`src/rtl/flit_link_tx.sv`:
```
// Link transmit end: captures one flit, waits for the ring token, serialises the
// flit into phits LSB-first under valid/ready, then returns the token with a pulse.
module flit_link_tx #(
  parameter int unsigned WORD_W = 55,
  parameter int unsigned PHIT_W = 11
) (
  input  logic              clk,
  input  logic              rst,
  input  logic [WORD_W-1:0] in_data,
  input  logic              in_valid,
  output logic              in_ready,
  input  logic              token_in,
  output logic              token_release,
  output logic [PHIT_W-1:0] phit_out,
  output logic              phit_valid,
  output logic              phit_last,
  input  logic              phit_ready,
  output logic              busy
);

  localparam int unsigned NPHIT = WORD_W / PHIT_W;
  localparam int unsigned CNT_W = (NPHIT > 1) ? $clog2(NPHIT) : 1;

  typedef enum logic [1:0] {
    IDLE       = 2'd0,
    WAIT_TOKEN = 2'd1,
    SEND       = 2'd2,
    RELEASE    = 2'd3
  } state_e;

  state_e            state_q, state_d;
  logic [WORD_W-1:0] shreg_q, shreg_d;
  logic [CNT_W-1:0]  cnt_q, cnt_d;
  logic              last_c;

  assign last_c = (cnt_q == CNT_W'(NPHIT - 1));

  always_ff @(posedge clk or negedge rst) begin
    if (!rst) begin
      state_q <= IDLE;
      shreg_q <= '0;
      cnt_q   <= '0;
    end else begin
      state_q <= state_d;
      shreg_q <= shreg_d;
      cnt_q   <= cnt_d;
    end
  end

  // Next-state: token is only looked at while waiting; SEND runs to completion.
  always_comb begin
    state_d = state_q;
    shreg_d = shreg_q;
    cnt_d   = cnt_q;
    case (state_q)
      IDLE: begin
        if (in_valid) begin
          shreg_d = in_data;
          cnt_d   = '0;
          state_d = WAIT_TOKEN;
        end
      end
      WAIT_TOKEN: begin
        if (token_in) begin
          state_d = SEND;
        end
      end
      SEND: begin
        if (phit_ready) begin
          shreg_d = shreg_q >> PHIT_W;
          cnt_d   = cnt_q + CNT_W'(1);
          if (last_c) begin
            state_d = RELEASE;
          end
        end
      end
      RELEASE: begin
        state_d = IDLE;
      end
      default: begin
        state_d = IDLE;
      end
    endcase
  end

  // Outputs decode registered state only, so no input reaches an output combinationally.
  assign in_ready      = (state_q == IDLE);
  assign busy          = (state_q != IDLE);
  assign phit_valid    = (state_q == SEND);
  assign phit_last     = phit_valid && last_c;
  assign phit_out      = phit_valid ? shreg_q[PHIT_W-1:0] : '0;
  assign token_release = (state_q == RELEASE);

endmodule
```
`config.mk`:
```
export PLATFORM = ihp-sg13g2
export DESIGN_NAME = flit_link_tx
export DESIGN_NICKNAME = d
export VERILOG_FILES = /design/src/rtl/flit_link_tx.sv
export SDC_FILE = /design/constraint.sdc
export NUM_CORES = 1
export LEC_CHECK = 0
export BUFFER_PORTS_ARGS = -buffer_cell sg13g2_buf_2
export CAP_MARGIN = 10
export CORE_ASPECT_RATIO = 1.75
export CORE_MARGIN = 25
export CORE_UTILIZATION = 30
export CTS_CLUSTER_DIAMETER = 100
export CTS_CLUSTER_SIZE = 8
export DETAILED_ROUTE_END_ITERATION = 8
export GPL_ROUTABILITY_DRIVEN = 0
export PLACE_DENSITY = 0.58
export SYNTH_ARGS = -nofsm -noshare
export SYNTH_HDL_FRONTEND = slang
export SYNTH_SLANG_ARGS = --single-unit
```
`constraint.sdc`:
```
create_clock -name clk -period 1.1 [get_ports clk]
set_input_delay 0.22 -clock clk [delete_from_list [all_inputs] [get_ports clk]]
set_output_delay 0.22 -clock clk [all_outputs]
set_load 0.01 [all_outputs]
```
==> flow_summary_export.csv, run 1 <==
group,metric,value,unit
placed_design,portBuffers,75,
clocking,root_buffer,"buf_8",
die,initial_core_util,30.5,%
route,viasPerCell,5.56,
pwr,power_frac_comb,28.9,%
logic_synthesis,synth_cells,240,
logic_synthesis,synth.area.mux_share,29.2,%
hold_path,hp-start,"in_data[49]",
grt,grt_max_degree,17,
critical_path,required,0.88,ns
finish,layout-area-overhead-vs-synth,32.5,%
clocking,cts_max_level,4,
logic_synthesis,synth_comb_area_leader,"multiplexers",
pwr,clkPwrFrac,27.3,%
critical_path,worstSetupStartpoint,"state_q[1]",
sta,finalCriticalPeriod,1.15,ns
die,die-area,0.0351,mm2
critical_path,critPathArrivalTime,0.93,ns
pwr,vdd_drop_max,11500,uV
clocking,clk_latency,0.29,ns
die,rows,47,
pwr,p_leak,0.739,uW
clocking,cts_hold_buf,0,
clocking,cts_tree,"built",
pwr,pwr-share-seq,43.9,%
logic_synthesis,synth_seq_cells,60,
clocking,clk_pin_slew,0.03,ns
logic_synthesis,yosysUniqueCellTypes,21,
die,die_h,230,um
logic_synthesis,synth_xor_area_share,0,%
route,drc_errors,0,
job,cap_violations,0,
die,coreArea,0.0182,mm2
finish,final_cells,373,
placed_design,hpwl,8580,um
route,drtIter0Drc,56,
finish,final_util,40.4,%
pwr,p_int,8660,uW
hold_path,hp-class,"primary input to register",
finish,final_common_cell,"mux2_1",
route,wl_per_cell,28.8,um
die,io_pins,76,
finish,final_cell_mix,"mux2_1, buf_2, dfrbpq_1, buf_1, inv_1",
critical_path,path_max_fanout,8,
die,nWellTaps,0,
route,vias,2075,
sta,slew_viol_final,0,
grt,grt_pass1_wl,16100,um
logic_synthesis,synth_simple_gate_area_share,6.92,%
pwr,powerDensity,1490,mW/mm2
sta,rsz0062_at_grt,"true",
logic_synthesis,syn-num-nets,300,
clocking,clock_path_buffers,2,
placed_design,placed_area,0.00634,mm2
sta,period_share,104,%
placed_design,dp_cells,340,
logic_synthesis,synthFlopType,"dfrbpq_1",
run_status,status,"finished with violations",
logic_synthesis,ys_warn_count,1,
sta,setup-violations-final,14,
sta,setup_tns,-0.489,ns
critical_path,worstReg2RegStart,"state_q[1]",
grt,grt_pass1_vias,2328,
route,ant_nets,0,
sta,drv_fanout,1,
critical_path,worstSetupPathType,"register to output pin",
finish,nets,431,
grt,grt_usage,4.41,%
grt,overflow,0,
sta,fin_skew,0.00267,ns
grt,antenna_found_initial,0,
clocking,cts_buffers,17,
sta,maxSlewHeadroom,90.7,%
die,die_w,153,um
sta,tightest_slew,0.233,ns
sta,max_freq,0.873,GHz
pwr,netSwitchingFraction,20.6,%
finish,post_route_cells_drive_above_1_share,34.9,%
logic_synthesis,synth_compound_area_share,2.92,%
critical_path,cp-start-kind,"register",
finish,stdcell_area,0.00733,mm2
route,first_pass_iters,4,
logic_synthesis,syn_avg_cell_area,23.1,um2
pwr,p_switching,2250,uW
logic_synthesis,synth_area,0.00554,mm2
sta,finalHoldViolations,0,
clocking,cts_sinks,60,
finish,n_antenna_cell,0,
critical_path,end_kind,"output pin",
logic_synthesis,seq_area_frac_synth,53.1,%
sta,final.setup.worst_slack,-0.0460,ns
run_status,violations,"max-fanout violations, negative setup slack",
route,wl,10700,um
[worst max-delay path: stages, from the launching register on]
cell and delay [ns]:
dfrbpq_2 0.18, buf_2 0.10, nor2_2 0.12, buf_8 0.12, inv_1 0.03, buf_2 0.08
[stage by stage]
stage	worst slack (ns)	hold WS, ns	power (uW)
floorplan	0.121	0.276	7050
global placement	0.0597	0.288	7640
detailed placement	0.0431	0.291	7700
CTS	-0.0862	0.0589	10900
global route	-0.128	0.0731	11400
finish	-0.0460	0.0921	10900
[cell type report]
cell class	count	area [um2]
fill	1098	10800
sequential	60	2940
multi-input combinational	148	2170
timing repair buffer	128	1350
clock buffer	17	749
inverter	16	92.5
clock inverter	4	21.8
[state kept, by name (all words and copies together) (netlist names)]
| signal | cells |
|---|---|
| cnt_q | 3 |
| shreg_q | 55 |
| state_q | 2 |
[what timing repair did]
item	CTS	global route
resized for setup	17	13
setup endpoints to repair	16	64
pin swaps	4	3
setup buffers	12	2
[final timing paths]
check | slack [ns] | cells past startpoint | to
max | -0.05 | 5 | busy
min reg2reg | 0.29 | 2 | shreg_q[54]
max in group asynchronous | 0.58 | 3 | shreg_q[24]
min in group asynchronous | 0.18 | 1 | shreg_q[23]
max reg2reg | -0.01 | 10 | shreg_q[44]
min | 0.09 | 3 | shreg_q[49]
[synthesized netlist by cell type, types with 3 or more instances]
library cell	instances	area (um2)
dfrbpq_1	60	2940
o21ai_1	15	136
mux2_1	89	1610
inv_1	15	81.6
and2_1	13	118
nand3_1	16	145
buf_16	3	136
buf_2	3	27.2
nand2_1	3	21.8
nor2_1	4	29.0
buf_8	6	142
[metal layers]
| metal | track usage [%] | up-vias | wire length (um) |
|---|---|---|---|
| Metal5 | 0 | - | 0 |
| Metal4 | 0 | 0 | 70 |
| Metal3 | 7.66 | 19 | 5170 |
| Metal2 | 10.3 | 902 | 5500 |
| Metal1 | - | 1154 | - |
[power groups by stage]
stage	registers (uW)	logic, uW	clock network, uW
floorplan	4680	2360	0
global placement	4810	2830	0
detailed placement	4830	2870	0
CTS	4800	3070	3040
global route	4890	3410	3130
finish	4790	3150	2970
[cells by family (layout without fill, tap and decap cells)]
group                  count (synthesis)  after routing
AOI/OAI and AO/OA                     17             17
DFF                                   60             60
and+or+nand+nor                       42             42
muxes                                 89             89
buffers and inverters                 32            165
Note: power is estimated with default switching activity, not from simulation.
==> run 2: changes to the inputs <==
Settings changed: CORE_UTILIZATION 30 to 40, PLACE_DENSITY 0.58 to 0.72.
==> flow_summary_export.csv, run 2 (same netlist as run 1, synthesis figures left out) <==
group,metric,value,unit
run_status,status,"finished with violations",
run_status,violations,"max-fanout violations, negative setup slack",
route,wl_per_cell,27.6,um
critical_path,crit_path_top_delay_cell,"dfrbpq_2",
critical_path,critPathTopFamily,"buffers and inverters",
critical_path,path_depth,6,
critical_path,crit_end,"busy",
finish,top_register,"shreg_q",
critical_path,worstSetupStartpoint,"state_q[0]",
route,drtIter0Drc,110,
hold_path,hp-start,"in_data[49]",
clocking,cts_hold_buf,0,
die,die-area,0.0286,mm2
die,die_h,206,um
critical_path,reg2regPathDepth,6,
finish,reg_top3,"shreg_q (55), cnt_q (3), state_q (2)",
sta,tightest_slew,0.226,ns
sta,fin_skew,0.00546,ns
critical_path,cp_slowest_stage_delay,0.18,ns
critical_path,cp-start-kind,"register",
critical_path,cpMostUsedCell,"buf_8",
pwr,powerDensity,1480,mW/mm2
sta,max_freq,0.870,GHz
route,wl_metal4,40,um
route,wl_metal3,4600,um
critical_path,worstSetupPathType,"register to output pin",
clocking,cts_max_level,4,
critical_path,path_max_fanout,8,
finish,final_cells,378,
critical_path,critPathArrivalTime,0.93,ns
finish,nets,436,
sta,finalHoldViolations,0,
grt,antenna_found_initial,0,
pwr,vdd_drop_max,7770,uV
finish,post_route_cells_drive_above_1_share,32.8,%
grt,overflow,0,
die,coreArea,0.0134,mm2
critical_path,path_cells,"buf_1, buf_8, nor2_2, buf_8, inv_1, buf_2",
clocking,clk_pin_slew,0.03,ns
finish,largest_reg_flops,55,
clocking,root_buffer,"buf_8",
clocking,clk_latency,0.29,ns
job,cap_violations,0,
finish,n_antenna_cell,0,
route,wirelength_metal2,5780,um
finish,fillers,707,
finish,stdcell_area,0.00734,mm2
hold_path,hp-class,"primary input to register",
die,nWellTaps,0,
sta,finalCriticalPeriod,1.15,ns
die,rows,40,
placed_design,dp_cells,341,
sta,drv_fanout,1,
critical_path,r2r_end,"shreg_q[32]",
route,viasPerCell,5.34,
grt,grt_usage,5.23,%
route,ant_nets,0,
clocking,cts_tree,"built",
critical_path,end_kind,"output pin",
clocking,cts_buffers,17,
critical_path,required,0.88,ns
placed_design,placed_area,0.00633,mm2
clocking,cts_sinks,60,
sta,maxSlewHeadroom,91.0,%
route,first_pass_iters,4,
critical_path,cp_num_buf_inv,5,
sta,setup-violations-final,12,
die,initial_core_util,41.5,%
route,routed.top_layer,"Metal4",
finish,final_util,55.0,%
sta,rsz0062_at_grt,"true",
sta,period_share,104,%
route,drc_errors,0,
placed_design,hpwl,8200,um
finish,final_cell_mix,"mux2_1, buf_2, dfrbpq_1, buf_1, inv_1",
die,io_pins,76,
route,vias,2019,
grt,grt_pass1_wl,15900,um
placed_design,portBuffers,75,
finish,final_common_cell,"mux2_1",
clocking,clock_path_buffers,2,
sta,slew_viol_final,0,
finish,layout-area-overhead-vs-synth,32.6,%
pwr,p_leak,0.441,uW
route,wl,10400,um
sta,final.setup.worst_slack,-0.0490,ns
pwr,power,10900,uW
die,die_w,139,um
grt,grt_pass1_vias,2343,
critical_path,worstReg2RegStart,"state_q[1]",
critical_path,r2r_setup_slack,0.06,ns
grt,grt_max_degree,17,
-- run 2: cell count changes in the layout (fill, tap and decap cells not counted), sizes merged --
cell	change
buf	+5
-- run 2: how the worst min path moves through the flow --
stage             endpoint  depth (start not counted)
5_1_grt        shreg_q[53]                          3
2_1_floorplan  shreg_q[44]                          2
3_3_place_gp   shreg_q[52]                          2
6_report       shreg_q[49]                          3
3_5_place_dp   shreg_q[49]                          2
4_1_cts        shreg_q[49]                          3
-- run 2: cell type report --
cell class	count	area, um2	area share (%)
Inverter	16	92.5	1.26
Multi-Input combinational cell	148	2170	29.6
Timing Repair Buffer	133	1360	18.5
Sequential cell	60	2940	40.1
Clock inverter	4	21.8	0.297
Clock buffer	17	749	10.2
-- run 2: timing repair --
action,4_1_cts,5_1_grt
gates cloned,0,0
setup endpoints to repair,15,50
gates resized for setup,10,12
pin swaps,1,4
setup buffers,6,10
-- run 2: per-layer routing --
metal   GRT usage [%]  vias up
Metal5              0        -
Metal4              0        0
Metal3           8.17       11
Metal2           13.3      846
Metal1              -     1162
-- run 2: metrics by stage --
| step | hold WS (ns) | TNS [ns] | setup slack [ns] |
|---|---|---|---|
| 3_5_place_dp | 0.290 | 0 | 0.0334 |
| 2_1_floorplan | 0.276 | 0 | 0.121 |
| 5_1_grt | 0.0571 | -1.65 | -0.133 |
| 6_report | 0.0954 | -0.457 | -0.0490 |
| 4_1_cts | 0.0771 | -0.640 | -0.0725 |
| 3_3_place_gp | 0.287 | 0 | 0.0745 |
-- run 2: report_power, final --
group	total [uW]	internal, uW	switching, uW
registers	4790	4440	348
logic	3090	2000	1090
clock network	2990	2180	805
-- run 2: tightest hold or removal path: stages --
cell,delay [ns]
buf_2,0.06
nand3_1,0.03
o21ai_1,0.04
==> run 3: changes to the inputs <==
Settings changed: SETUP_SLACK_MARGIN set to 0.2.
==> flow_summary_export.csv, run 3 (same netlist as run 1, synthesis figures left out) <==
group,metric,value,unit
run_status,status,"finished with violations",
run_status,violations,"max-fanout violations, negative setup slack",
sta,finalHoldViolations,0,
die,die_w,139,um
finish,top_register,"shreg_q",
finish,largest_reg_flops,55,
clocking,cts_tree,"built",
pwr,powerDensity,1500,mW/mm2
grt,grt_usage,5.45,%
route,viasPerCell,5.60,
clocking,clock_path_buffers,2,
grt,grt_pass1_vias,2349,
die,die-area,0.0286,mm2
critical_path,cp-start-kind,"register",
hold_path,hp-class,"primary input to register",
critical_path,required,0.88,ns
die,die_h,206,um
die,coreArea,0.0134,mm2
finish,final_common_cell,"mux2_1",
route,drc_errors,0,
sta,drv_fanout,1,
sta,final.setup.worst_slack,-0.0550,ns
route,drtIter0Drc,74,
sta,period_share,105,%
die,rows,40,
placed_design,hpwl,8460,um
placed_design,place_ws,0.0394,ns
route,wl,11000,um
finish,post_route_cells_drive_above_1_share,36.9,%
sta,fin_skew,0.00621,ns
clocking,clk_pin_slew,0.03,ns
die,nWellTaps,0,
grt,grt_pass1_wl,16400,um
sta,slew_viol_final,0,
sta,max_freq,0.866,GHz
sta,setup-violations-final,10,
clocking,cts_buffers,17,
placed_design,portBuffers,75,
finish,nets,435,
finish,layout-area-overhead-vs-synth,40.0,%
route,first_pass_iters,4,
die,io_pins,76,
sta,finalCriticalPeriod,1.16,ns
finish,reg_top3,"shreg_q (55), cnt_q (3), state_q (2)",
critical_path,path_max_fanout,8,
finish,fillers,681,
critical_path,critPathArrivalTime,0.94,ns
sta,rsz0062_at_grt,"true",
route,vias,2110,
grt,grt_max_degree,17,
clocking,clk_latency,0.29,ns
finish,n_antenna_cell,0,
job,cap_violations,0,
clocking,root_buffer,"buf_8",
critical_path,end_kind,"output pin",
route,wl_per_cell,29.2,um
pwr,power,11600,uW
sta,maxSlewHeadroom,90.4,%
sta,tightest_slew,0.240,ns
clocking,cts_sinks,60,
pwr,p_leak,0.430,uW
grt,overflow,0,
grt,antenna_found_initial,0,
pwr,vdd_drop_max,11900,uV
critical_path,worstSetupPathType,"register to output pin",
die,initial_core_util,41.5,%
route,ant_nets,0,
clocking,cts_max_level,4,
finish,final_cell_mix,"mux2_1, buf_2, dfrbpq_1, buf_8, buf_16",
[run 3: cell count changes in the layout (fill, tap and decap cells not counted), sizes merged]
cell and change:
buf -1
[run 3: power by group]
group	internal, uW	switching [uW]
Sequential	4440	359
Combinational	2610	1240
Clock	2180	791
[run 3: critical path, cell delays in order (launching register included)]
cell and delay [ns]:
dfrbpq_1 0.17, nand2b_2 0.12, buf_8 0.09, inv_8 0.03, buf_16 0.07, and2_1 0.08, buf_2 0.08
[run 3: cell type report]
| class | instances | area [um2] | area share (%) |
|---|---|---|---|
| Timing Repair Buffer | 132 | 1760 | 22.7 |
| Sequential cell | 60 | 2940 | 38.0 |
| Multi-Input combinational cell | 148 | 2170 | 28.1 |
| Clock inverter | 4 | 21.8 | 0.281 |
| Clock buffer | 17 | 749 | 9.67 |
| Inverter | 16 | 99.8 | 1.29 |
[run 3: repair_timing]
item | 4_1_cts | 5_1_grt
resized for setup | 44 | 19
hold buffers | 0 | 0
setup endpoints to repair | 64 | 72
pin swaps | 1 | 2
setup buffers | 11 | 6
[run 3: stage by stage]
step	setup TNS (ns)	cells	util (%)	hold WS (ns)	cell area [um2]
after floorplan	0	240	-	0.276	5560
after global placement	0	339	47.3	0.287	6320
after detailed placement	0	339	47.3	0.288	6320
after CTS	-0.585	371	56.2	0.0680	7510
after global routing	-1.60	377	58.0	0.0808	7750
final	-0.484	377	58.0	0.0926	7750
[run 3: metal layers]
metal   vias to the layer above  routed length [um]  global-route usage (%)
Metal1                     1164                   -                       -
Metal2                      919                6180                    13.8
Metal3                       27                4710                    8.54
Metal5                        -                   0                       0
Metal4                        0                 107                  0.0798
[run 3: final timing paths]
check                                  from     endpoint  slack, ns  depth (start not counted)
worst max-delay path             state_q[0]  phit_out[6]      -0.06                          6
worst min-delay path            in_data[51]  shreg_q[51]       0.09                          3
worst max register to register   state_q[0]   shreg_q[4]       0.02                          8
worst min register to register  shreg_q[50]  shreg_q[50]       0.30                          2
max in group asynchronous               rst  shreg_q[12]       0.61                          2
min in group asynchronous               rst  shreg_q[51]       0.18                          1
